### src/rtl/imem_arbiter.sv
// Instruction memory arbiter: shares one synchronous-read port between
// fetch and the loader, with starvation relief and a loader lock mode.
module imem_arbiter #(
   parameter int ADDR_W   = 10,
   parameter int MAX_WAIT = 4
) (
   input  logic              clk,
   input  logic              rst,
   input  logic              fetch_req,
   input  logic [ADDR_W-1:0] fetch_addr,
   output logic              fetch_gnt,
   output logic              fetch_rvalid,
   output logic [31:0]       fetch_rdata,
   output logic              fetch_stall,
   input  logic              ldr_lock,
   input  logic              ldr_req,
   input  logic              ldr_we,
   input  logic [ADDR_W-1:0] ldr_addr,
   input  logic [31:0]       ldr_wdata,
   output logic              ldr_gnt,
   output logic              ldr_rvalid,
   output logic [31:0]       ldr_rdata,
   output logic [ADDR_W-1:0] mem_addr,
   output logic              mem_we,
   output logic [31:0]       mem_wdata,
   input  logic [31:0]       mem_rdata
);

   typedef enum logic {
      S_RUN,
      S_LOAD
   } state_t;

   typedef enum logic [1:0] {
      OWN_NONE,
      OWN_FETCH,
      OWN_LDR
   } owner_t;

   localparam logic [3:0] WAIT_MAX = 4'(MAX_WAIT);

   state_t      state_q, state_d;
   owner_t      owner_q, owner_d;
   logic [3:0]  wait_cnt_q, wait_cnt_d;
   logic        fetch_win;
   logic        ldr_win;
   logic        ldr_starved;

   assign ldr_starved = (wait_cnt_q == WAIT_MAX);

   always_comb begin
      fetch_win = 1'b0;
      ldr_win   = 1'b0;
      case (state_q)
         S_RUN: begin
            ldr_win   = ldr_req && (!fetch_req || ldr_starved);
            fetch_win = fetch_req && !ldr_win;
         end
         S_LOAD: begin
            ldr_win = ldr_req;
         end
         default: begin
            fetch_win = 1'b0;
            ldr_win   = 1'b0;
         end
      endcase
   end

   assign fetch_gnt   = fetch_win;
   assign ldr_gnt     = ldr_win;
   assign fetch_stall = (state_q == S_LOAD);

   always_comb begin
      mem_addr  = '0;
      mem_we    = 1'b0;
      mem_wdata = '0;
      if (ldr_win) begin
         mem_addr  = ldr_addr;
         mem_we    = ldr_we;
         mem_wdata = ldr_wdata;
      end else if (fetch_win) begin
         mem_addr = fetch_addr;
      end
   end

   always_comb begin
      state_d    = ldr_lock ? S_LOAD : S_RUN;
      owner_d    = OWN_NONE;
      wait_cnt_d = '0;
      if (fetch_win) begin
         owner_d = OWN_FETCH;
      end else if (ldr_win && !ldr_we) begin
         owner_d = OWN_LDR;
      end
      // only a denied loader request in RUN accumulates wait
      if (state_q == S_RUN && ldr_req && !ldr_win) begin
         wait_cnt_d = ldr_starved ? wait_cnt_q : wait_cnt_q + 4'd1;
      end
   end

   always_ff @(posedge clk) begin
      if (rst) begin
         state_q    <= S_RUN;
         owner_q    <= OWN_NONE;
         wait_cnt_q <= '0;
      end else begin
         state_q    <= state_d;
         owner_q    <= owner_d;
         wait_cnt_q <= wait_cnt_d;
      end
   end

   // a read issued just before reset must not surface during reset
   assign fetch_rvalid = (owner_q == OWN_FETCH) && !rst;
   assign ldr_rvalid   = (owner_q == OWN_LDR) && !rst;
   assign fetch_rdata  = fetch_rvalid ? mem_rdata : '0;
   assign ldr_rdata    = ldr_rvalid ? mem_rdata : '0;

endmodule

### config.mk
export PLATFORM = ihp-sg13g2
export DESIGN_NAME = imem_arbiter
export DESIGN_NICKNAME = d
export VERILOG_FILES = /design/src/rtl/imem_arbiter.sv
export SDC_FILE = /design/constraint.sdc
export NUM_CORES = 1
export LEC_CHECK = 0
export BUFFER_PORTS_ARGS = -buffer_cell sg13g2_buf_2
export CELL_PAD_IN_SITES_DETAIL_PLACEMENT = 0
export CELL_PAD_IN_SITES_GLOBAL_PLACEMENT = 2
export CORE_MARGIN = 30
export CORE_UTILIZATION = 12
export CTS_CLUSTER_DIAMETER = 30
export DETAILED_ROUTE_END_ITERATION = 10
export PLACE_DENSITY_LB_ADDON = 0.1
export SYNTH_ARGS = -nofsm -noshare
export SYNTH_HDL_FRONTEND = slang
export SYNTH_SLANG_ARGS = --single-unit
### constraint.sdc
create_clock -name clk -period 1.35 [get_ports clk]
set_input_delay 0.27 -clock clk [delete_from_list [all_inputs] [get_ports clk]]
set_output_delay 0.27 -clock clk [all_outputs]
set_load 0.02 [all_outputs]
=== Word level (Yosys, flattened, before mapping) ===
Cells that the tools add are included.

* Mux-type cells: 11
* Equal/unequal tests: 3
* Reductions and logical operators: 15
* Add/subtract/negate cells: 1
* Bitwise logic cells: 2

{| class="wikitable"
|+ Operator list
! kind !! number
|-
| 32-bit 2-to-1 mux || 3
|-
| 10-bit 2-to-1 mux || 2
|-
| 1-bit logical AND || 7
|-
| 1-bit zero test || 5
|-
| 4-bit by 1-bit adder with 4-bit output, second input constant || 1
|-
| 4-bit by 3-bit == test with 1-bit output, second input constant || 1
|-
| 1-bit 2-to-1 mux || 4
|-
| 2-bit OR reduction || 2
|-
| 2-bit by 1-bit == test with 1-bit output, second input constant || 1
|-
| 2-bit == test, second input constant || 1
|-
| 2-bit 2-to-1 mux || 1
|-
| 1-bit inverter || 2
|-
| 1-bit one-hot mux with 2 select lines || 1
|-
| 1-bit logical OR || 1
|}

* Input bits: 90
* Output and inout bits: 112
* Word-level logic and storage cells: 36
* Flip-flop bits (word level): 7

=== Depth between registers and ports, before layout ===
Gate-level depths: netlist (run 1).

* Depth after elaboration: 8
* Gate-level depth with buffers: 5
* Depth with buffers taken out: 4

=== Worst setup path after synthesis (run 1) ===
OpenSTA, ideal clock, no wires.

* Path type: reg2out
* Start: register wait_cnt_q[2]
* End: output mem_wdata[22]
* Arrival: 0.816 ns
* Buffers on the path: 1
* Stages on the path, launching flop included: 6
* Data required time: 1.080 ns
* Slack: 0.264 ns
* Cell sequence: dfrbpq_1 nor2b_2 a21oi_2 nor2_2 buf_8 and2_1

* Longest elaborated chain between the ends: 5

{| class="wikitable"
|+ RTL lines
! item !! line !! text
|-
| start, declared || 44 || <nowiki>logic [3:0] wait_cnt_q, wait_cnt_d;</nowiki>
|-
| start signal, assigned || 109 || <nowiki>wait_cnt_q <= wait_cnt_d;</nowiki>
|-
| 4-bit by 3-bit == test with 1-bit output || 49 || <nowiki>assign ldr_starved = (wait_cnt_q == WAIT_MAX);</nowiki>
|-
| 1-bit logical OR || 56 || <nowiki>ldr_win = ldr_req && (!fetch_req || ldr_starved);</nowiki>
|-
| 1-bit logical AND || 56 ||
|-
| 1-bit one-hot mux with 2 select lines || 54 || <nowiki>case (state_q)</nowiki>
|-
| via ldr_gnt || 20 || <nowiki>output logic ldr_gnt,</nowiki>
|-
| 32-bit 2-to-1 mux || 77 || <nowiki>if (ldr_win) begin</nowiki>
|-
| end, declared || 25 || <nowiki>output logic [31:0] mem_wdata,</nowiki>
|}

The timed path passes the listed nets, and every way through them passes these cells.

=== Final worst setup path (run 1) ===
* Start: register wait_cnt_q[2]
* End: output mem_wdata[18]

* Longest elaborated chain between the ends: 5

{| class="wikitable"
|+ RTL lines
! item !! line
|-
| 4-bit by 3-bit == test with 1-bit output || 49
|-
| 1-bit logical OR || 56
|-
| 1-bit logical AND || 56
|-
| 1-bit one-hot mux with 2 select lines || 54
|-
| 32-bit 2-to-1 mux || 77
|}

No other way between the ends.

==> metrics.txt, run 1 <==
Max Clock Freq=754 MHz; Placer Congestion=between 0.6 and 0.7; DRT iter0 DRCs=65; Remaining DRCs=0; Final #Nets=approximately 500; non-filler instance count after layout=403; max-fanout violation count=0; FF-to-FF End=wait_cnt_q[0]$_SDFFE_PP0N_; WL Metal4=between 10 and 15 µm; Final min period=~1300 ps; Hold Path End=owner_q[1]$_SDFF_PP0_; YS warnings=1; Num CTS Buffers=3; initial core utilization=0.121; CP endpoint kind=primary output; relative max-transition margin=0.928; critical path type=reg -> out; hold_sp=ldr_we; Final setup violation count=0; TritonRoute pass-1 iters=4; type of the tightest min-delay check=in -> reg; # hold bufs at CTS=0; Worst VDD drop=between 0.002 and 0.003 V; RSZ-0062 raised after global routing=yes; H-tree depth=1; Startpoint Class=register; Hold Violations, Final=0; placed wire-length estimate=11700 µm; ant diodes=0; DR WL Metal3=7320 µm; placed cells=392; vias in the first global route=1770; gr ovfl total=0; fill cell count=1113; WL/cell=around 32 µm; Setup Skew=0.570 ps; CTS Sinks=7; Clock Latency Late Sink=160 ps; synthesized area=1900 µm²; vias per inst=4.33; Post-Syn Area per Cell=11.0 µm²; Top-Level Pins=202; r2r startpoint=fetch_stall$_SDFF_PP0_; Distinct cells, synth=23; clock transition at the registers of the reported paths=~30 ps; crit-path most repeated cell=buf_8; CTS tree=built; pwr dens=197 nW/µm²; highest-delay cell along the critical path=dfrbpq_2; Worst EP required=~1100 ps; root buffer cell=buf_4; R2R Setup Slk=460 ps; TAP cells=0; WL Metal2=between 5000 and 6000 µm; Max-Cap Viols=0; crit-path max cell delay=190 ps; outcome=completed; Util after Layout=0.288; DRT antenna net count=0; CP max FO=8; Slew Limit Fails=0; die height=186 µm; Die X-Extent=between 150 and 200 µm; fin crit share=0.982; global-route wire length before repair=16100 µm; leakage=approximately 730 nW; sum of negative setup slack=0 ps; worst slew pin tran=between 150 and 200 ps; largest net degree at the start of global routing=9; Post-Synthesis Cells=172; Global Route Usage Sum=0.0447; worst-case clock buffer depth=2; predominant post-synthesis flop cell=dfrbpq_1; share of layout cells above drive strength 1=0.583; WP data arrival=1060 ps; critical path startpoint=wait_cnt_q[2]$_SDFFE_PP0N_; cell row count=33; Die ar.=34500 µm²; post-synthesis sequential area ratio=0.181; P&R area growth vs syn=138%; hold path cells=2; depth of the worst register-to-register path=5; antenna violations before repair=0; core footprint=15600 µm²; IO Port Bufs=201; Via Count=1747; Total Wirelength=12900 µm; flops & latches, synth=7; crit path cell chain=nor2b_2 -> a21oi_2 -> nor2_2 -> buf_8 -> buf_8 -> buf_16 -> and2_1 -> buf_8
-- timing repair --
action                                 4_1_cts  5_1_grt
endpoints found under the hold margin        0        0
cloned                                       0        0
pin swaps                                   16       13
setup endpoints to repair                   33       49
setup buffers                                3        4
resized for setup                           20       26
-- through the flow --
| step | hold slack, ps | setup slack [ps] | power [mW] | cell area [µm²] |
|---|---|---|---|---|
| final | 242 | 24.0 | 0.886 | 4500 |
| after global routing | 241 | -38.5 | 0.932 | 4500 |
| after CTS | 242 | -50.9 | 0.837 | 4220 |
| after detailed placement | 334 | 53.4 | 0.659 | 3870 |
| after global placement | 337 | 77.3 | 0.664 | 3870 |
| after floorplan | 281 | 264 | 0.453 | 1940 |
-- area by class of cell --
cell class,instances,area [µm²],share of cell area
Clock buffer,3,43.5,0.00967
Multi-Input combinational cell,139,1360,0.301
Clock inverter,1,5.44,0.00121
Tie cell,7,50.8,0.0113
Inverter,13,70.8,0.0157
Sequential cell,7,347,0.0770
Timing Repair Buffer,233,2630,0.584
-- where the power goes --
group | internal [mW] | switching (mW)
registers | 0.287 | 0.00182
clock network | 0.0833 | 0.0481
logic | 0.264 | 0.201
total | 0.634 | 0.251
-- worst max-delay path by stage --
stage / endpoint / slack [ps]
floorplan: mem_wdata[22] / 260
global placement: mem_addr[1] / 80
detailed placement: mem_addr[3] / 50
CTS: mem_wdata[5] / -50
global route: mem_wdata[20] / -40
finish: mem_wdata[18] / 20
-- per-layer routing --
metal,GRT usage,vias to the layer above,part of all wire
Metal5,0,-,0
Metal4,0,0,0.0011
Metal3,0.0908,6,0.57
Metal2,0.0871,758,0.43
Metal1,-,983,-
-- cell usage in the layout, fill, tap and decap left out --
cell and n:
nor2b_2 1, nor4_1 1, nor2_2 3, dfrbpq_1 5, buf_2 184, nor3_1 10, nand2_1 1, and2_2 1
buf_8 31, xor2_1 2, a21oi_2 1, nor3_2 3, nand3b_1 1, nor2b_1 1, buf_4 6, dfrbpq_2 2
buf_1 13, nand3_1 1, xnor2_1 1, buf_16 2, nor2_1 4, tiehi 7, a21o_1 10, and3_1 1
inv_1 14, nand2b_2 1, and2_1 96
-- sequential cells by signal (all words and copies together), names as in the netlist --
name and count:
wait_cnt_q 4, owner_q 2, fetch_stall 1
-- cells in the mapped netlist, types with 2 or more instances --
cell type	instances	share of area
nor3_2	2	0.017
nor2_1	6	0.023
buf_2	2	0.0096
buf_8	3	0.037
and2_1	97	0.46
xor2_1	2	0.015
inv_1	13	0.037
nor3_1	11	0.053
a21o_1	10	0.067
buf_1	7	0.027
dfrbpq_1	7	0.18
-- cells by family after synthesis --
logic type	Yosys count	share of synthesized area
AND/OR/NAND/NOR	125	0.607
buffers and inverters	25	0.111
AO/OA/AOI/OAI	11	0.0746
flip-flops	7	0.181
XOR/XNOR	3	0.0230
other	1	0.00383
-- worst max-delay path, delay by kind of cell, from the launching register on --
| family | cells | cell delay [ps] |
|---|---|---|
| buffers and inverters | 4 | 320 |
| AND/OR/NAND/NOR | 3 | 300 |
| flip-flops | 1 | 190 |
| AO/OA/AOI/OAI | 1 | 90 |
No activity file was read; power rests on OpenSTA's default activity.
==> run 2: changes to the inputs <==
--- a/config.mk
+++ b/config.mk
@@ -11,6 +11,7 @@
 export CORE_MARGIN = 30
 export CORE_UTILIZATION = 12
 export CTS_CLUSTER_DIAMETER = 30
+export CTS_CLUSTER_SIZE = 8
 export DETAILED_ROUTE_END_ITERATION = 10
 export PLACE_DENSITY_LB_ADDON = 0.1
 export SYNTH_ARGS = -nofsm -noshare
==> constraint.sdc (replaced) <==
create_clock -name clk -period 1.3 [get_ports clk]
set_input_delay 0.26 -clock clk [delete_from_list [all_inputs] [get_ports clk]]
set_output_delay 0.26 -clock clk [all_outputs]
set_load 0.02 [all_outputs]
==> run 2 against run 1 <==
Net effect:
- cell area up 2.9%
- cell count rose by 0.74%
- global-route usage increased by 0.15 points
- largest power group unchanged
- die area did not move
- flip-flop and latch count is the same
- sequential power is 4% higher
- count of clock-buffer cells in the layout is the same
- worst hold slack worse by 4.7 ps
- the run now ends with setup timing unresolved
- sequential share of layout area decreased by 0.26 points
- utilization is 0.85 points higher
==> metrics.txt, run 2 (same netlist as run 1, synthesis figures left out) <==
pwr dens=200 nW/µm² (+1.5%); WP data arrival=1090 ps (+30 ps); gr ovfl total=0 (unchanged); max-fanout violation count=0 (unchanged); Max Clock Freq=740 MHz; Pwr Total=926 µW (+4.5%); Max-Cap Viols=0 (unchanged); vias in the first global route=1890 (+6.8%); Slew Limit Fails=0 (unchanged); GRT busiest layer=Metal3; commonest non-fill, non-tap cell in the layout=buf_2; Clock Latency Late Sink=160 ps (about the same); DRT antenna net count=0 (unchanged); CTS Sinks=7 (unchanged); initial core utilization=0.121 (unchanged); fill cell count=1114 (+0.090%); P&R area growth vs syn=144%; largest net degree at the start of global routing=9 (unchanged); global-route wire length before repair=16600 µm (+3.4%); worst-case clock buffer depth=2 (unchanged); root buffer cell=buf_4; antenna violations before repair=0 (unchanged); placement-stage worst setup slack=-51.2 ps (-105 ps); Final setup violation count=21 (+21); vias per inst=4.39 (+1.2%); fin crit share=1.04; Metal3 Usage GRT=0.0922 (+0.00142); CP endpoint kind=primary output; Top-Level Pins=202 (unchanged); type of the tightest min-delay check=in -> reg; Startpoint Class=register; failing checks=setup timing; Global Route Usage Sum=0.0462 (+0.00146); TritonRoute pass-1 iters=4 (unchanged); WL/cell=31.8 µm (-0.57%); Die ar.=34500 µm² (unchanged); Metal2 usage=0.0919 (+0.00480); Worst EP required=1040 ps (-40 ps); share of layout cells above drive strength 1=0.576 (-0.00677); worst setup slack after layout=-51.9 ps (-75.9 ps); sum of negative setup slack=-444 ps (-444 ps); RSZ-0062 raised after global routing=yes; Final #Nets=497 (+0.61%); Die X-Extent=186 µm (unchanged); Biggest register=wait_cnt_q; IO Port Bufs=201 (unchanged); most frequent cells in the layout=178 x buf_2, 95 x and2_1, 40 x buf_8; Final min period=approximately 1400 ps; Via Count=1782 (+2.0%); outcome=complete, but fails checks; Remaining DRCs=0 (unchanged); ant diodes=0 (unchanged); clock transition at the registers of the reported paths=30 ps (about the same); # hold bufs at CTS=0 (unchanged); relative max-transition margin=0.935 (+0.00694); cell row count=33 (unchanged); H-tree depth=1 (unchanged); Placer Congestion=0.613 (+1.5%); critical path type=reg -> out; Total Wirelength=12900 µm (+0.17%); register area=345 µm² (-0.52%); Util after Layout=0.297 (+0.00848); WL Metal4=27 µm (+93%); DR WL Metal3=7320 µm (about the same); Worst VDD drop=0.000976 V (-64%); CTS tree=built; core footprint=15600 µm² (unchanged); WL Metal2=5560 µm (+0.14%); Num CTS Buffers=3 (unchanged); placed wire-length estimate=11800 µm (+0.46%); GR Util Metal4=0 (unchanged); worst slew pin tran=163 ps (-17.4 ps); DRT iter0 DRCs=60 (-7.7%); Setup Skew=1.97 ps (+1.40 ps); TAP cells=0 (unchanged); max FFs per register=4 (unchanged); Hold Violations, Final=0 (unchanged); die height=186 µm (unchanged); leakage=730 nW (-0.45%); CP max FO=8 (unchanged); area of the multi-input gates=1360 µm² (-0.13%)
-- run 2: cell types whose count changed in the layout (fill, tap and decap cells not counted), sizes merged --
cell  change
buf       +3
-- run 2: path summary, 6_finish.rpt --
path / endpoint / startpoint / slack [ps] / cells after the start
worst max-delay path: mem_wdata[14] / wait_cnt_q[2]$_SDFFE_PP0N_ / -50 / 8
worst min-delay path: owner_q[1]$_SDFF_PP0_ / ldr_we / 240 / 2
worst max register to register: wait_cnt_q[0]$_SDFFE_PP0N_ / fetch_stall$_SDFF_PP0_ / 420 / 5
worst min register to register: wait_cnt_q[3]$_SDFFE_PP0N_ / wait_cnt_q[3]$_SDFFE_PP0N_ / 340 / 2
-- run 2: metrics by stage --
step	hold WS [ps]	std cells	instance area, µm²
after floorplan	281	178	1940
after global placement	335	393	3880
after detailed placement	337	394	3890
after CTS	239	404	4560
after global routing	240	406	4640
final	237	406	4640
-- run 2: repair_timing --
action                     in CTS  in global routing
setup endpoints to repair      35                 69
setup buffers                   7                  2
resized for setup              47                  7
pin swaps                      30                  5
-- run 2: area by class of cell --
class / count / share of cell area
multi-input combinational: 139 / 0.292
inverter: 13 / 0.0153
timing repair buffer: 236 / 0.596
sequential: 7 / 0.0744
tie: 7 / 0.0110
clock buffer: 3 / 0.00939
clock inverter: 1 / 0.00117
-- run 2: where the power goes --
group | total (mW) | switching (mW) | internal [mW]
clock network | 0.138 | 0.0506 | 0.0865
registers | 0.299 | 0.00171 | 0.297
logic | 0.489 | 0.209 | 0.280
-- run 2: routing by layer --
layer	part of all wire	vias to the layer above
Metal5	0	-
Metal2	0.43	786
Metal1	-	990
Metal3	0.57	6
Metal4	0.0021	0
-- run 2: critical path, stage by stage (launching register included) --
cell and delay (ps):
dfrbpq_2 180, nor2b_2 120, a21oi_2 80, nor2_2 110, buf_8 110, buf_16 70
buf_16 60, and2_1 100, buf_8 90
==> run 3: changes to the inputs <==
--- a/config.mk
+++ b/config.mk
@@ -8,12 +8,12 @@
 export BUFFER_PORTS_ARGS = -buffer_cell sg13g2_buf_2
 export CELL_PAD_IN_SITES_DETAIL_PLACEMENT = 0
 export CELL_PAD_IN_SITES_GLOBAL_PLACEMENT = 2
-export CORE_MARGIN = 30
+export CORE_MARGIN = 20
 export CORE_UTILIZATION = 12
 export CTS_CLUSTER_DIAMETER = 30
 export CTS_CLUSTER_SIZE = 8
 export DETAILED_ROUTE_END_ITERATION = 10
-export PLACE_DENSITY_LB_ADDON = 0.1
+export PLACE_DENSITY = 0.82
 export SYNTH_ARGS = -nofsm -noshare
 export SYNTH_HDL_FRONTEND = slang
 export SYNTH_SLANG_ARGS = --single-unit
==> run 3 against run 2 <==
Net effect:
- the flow now finishes without violations
- total power about the same
- cell area increased by 0.31%
- via count increased by 2.5%
- clock skew grew 0.64 ps
- sequential share of layout area is essentially flat
- critical path depth is 1 lower
- first-iteration DRC count grew 3.3%
- worst hold slack worse by 4.1 ps
- critical path type unchanged
- largest cell class unchanged
==> metrics.txt, run 3 (same netlist as run 1, synthesis figures left out) <==
vias per inst=4.51 (+2.7%); placement-stage worst setup slack=31.2 ps (+82.4 ps); Remaining DRCs=0 (unchanged); depth of the worst register-to-register path=5 (unchanged); die height=166 µm (-11%); initial core utilization=0.125 (+0.00379); Final #Nets=496 (-0.20%); CP max FO=7 (-1); RSZ-0062 raised after global routing=yes; WL/cell=27.1 µm (-15%); worst slew pin tran=195 ps (+31.1 ps); CTS Sinks=7 (unchanged); Die ar.=27500 µm² (-20%); Hold Violations, Final=0 (unchanged); Startpoint Class=register; worst-case clock buffer depth=2 (unchanged); commonest non-fill, non-tap cell in the layout=buf_2; max FFs per register=4 (unchanged); area of the multi-input gates=1410 µm² (+4.0%); Final setup violation count=0 (-100%); non-filler instance count after layout=405 (-0.25%); DRT antenna net count=0 (unchanged); cell row count=32 (-3.0%); combinational power share=0.530 (+0.002); clock power share=0.147 (-0.002); Pwr Total=925 µW (about the same); hold path cells=2 (unchanged); fin area=4650 µm² (+0.31%); largest net degree at the start of global routing=9 (unchanged); CTS tree=built; IO Port Bufs=201 (unchanged); Flop pwr share=0.324 (about the same); placed cells=394 (unchanged); fill cell count=1051 (-5.7%); fin crit share=0.977 (-0.0629); # hold bufs at CTS=0 (unchanged); outcome=completed; Worst EP required=1040 ps (about the same); Pint=665 µW (+0.19%); Top-Level Pins=202 (unchanged); worst setup slack after layout=29.9 ps (+81.8 ps); Global Route Usage Sum=0.0464 (+0.000191); Setup Skew=2.61 ps (+0.642 ps); gr ovfl total=0 (unchanged); type of the tightest min-delay check=in -> reg; Sw Ratio=0.281 (-0.00186); placed wire-length estimate=9500 µm (-19%); Worst VDD drop=0.00207 V (+110%); clock transition at the registers of the reported paths=30 ps (about the same); Num CTS Buffers=3 (unchanged); Clock Latency Late Sink=160 ps (about the same); antenna violations before repair=0 (unchanged); Slew Limit Fails=0 (unchanged); most frequent cells in the layout=178 x buf_2, 95 x and2_1, 39 x buf_8; Hold WS=233 ps (-4.08 ps); Max-Cap Viols=0 (unchanged); core footprint=15200 µm² (-3.0%); Max Clock Freq=787 MHz (+6.4%); DRT iter0 DRCs=62 (+3.3%); TritonRoute pass-1 iters=4 (unchanged); max-fanout violation count=0 (unchanged); post-placement cell area=3850 µm² (-0.93%); WL Metal2=5820 µm (+4.8%); Placer Congestion=0.638 (+4.0%); Die X-Extent=166 µm (-11%); vias in the first global route=1829 (-3.2%); TAP cells=0 (unchanged); Biggest register=wait_cnt_q; CP endpoint kind=primary output; WL Metal4=26 µm (-3.7%); critical path type=reg -> out; root buffer cell=buf_4; pwr dens=199 nW/µm² (-0.39%); P&R area growth vs syn=145%; sum of negative setup slack=0 ps (+444 ps); ant diodes=0 (unchanged); register area=345 µm² (unchanged); Total Wirelength=11000 µm (-15%); relative max-transition margin=0.922 (-0.0124); share of layout cells above drive strength 1=0.600 (+0.0236); Via Count=1826 (+2.5%); switching power=260 µW (-0.74%); global-route wire length before repair=14200 µm (-15%); Final min period=1270 ps (-81.8 ps); Util after Layout=0.307 (+0.0102); WP data arrival=1010 ps (-80 ps); H-tree depth=1 (unchanged); leakage=703 nW (-3.7%); DR WL Metal3=5140 µm (-30%)
==> run 3: path summary, 6_finish.rpt <==
check | start | end | slack (ps)
max | wait_cnt_q[2]$_SDFFE_PP0N_ | mem_wdata[10] | 30
min | ldr_we | owner_q[1]$_SDFF_PP0_ | 230
max reg2reg | fetch_stall$_SDFF_PP0_ | wait_cnt_q[0]$_SDFFE_PP0N_ | 400
min reg2reg | wait_cnt_q[3]$_SDFFE_PP0N_ | wait_cnt_q[3]$_SDFFE_PP0N_ | 350
==> run 3: area by class of cell <==
cell class / count / area share
Timing Repair Buffer: 235 / 0.586
Multi-Input combinational cell: 139 / 0.303
Sequential cell: 7 / 0.0741
Inverter: 13 / 0.0152
Tie cell: 7 / 0.0109
Clock buffer: 3 / 0.00936
Clock inverter: 1 / 0.00117
==> run 3: critical path, stage by stage (launching register included) <==
cell and delay [ps]:
dfrbpq_2 190, nor2b_2 120, a21oi_2 90, nor2_2 70
buf_8 100, buf_8 70, and2_1 110, buf_8 90
==> run 3: power by group through the flow <==
| stage | sequential (mW) | clock [mW] | combinational, mW |
|---|---|---|---|
| after floorplan | 0.303 | 0 | 0.167 |
| after global placement | 0.302 | 0 | 0.366 |
| after detailed placement | 0.302 | 0 | 0.366 |
| after CTS | 0.299 | 0.140 | 0.391 |
| after global routing | 0.299 | 0.152 | 0.519 |
| final | 0.299 | 0.136 | 0.490 |
==> run 3: layer usage <==
metal | track usage | share of wire
Metal3 | 0.0831 | 0.47
Metal4 | 0 | 0.0024
Metal2 | 0.104 | 0.53
Metal5 | 0 | 0
==> run 3: repair_timing <==
item                       in CTS  in global routing
setup buffers                   2                  5
resized for setup              15                 49
setup endpoints to repair      47                 87
pin swaps                       4                 28
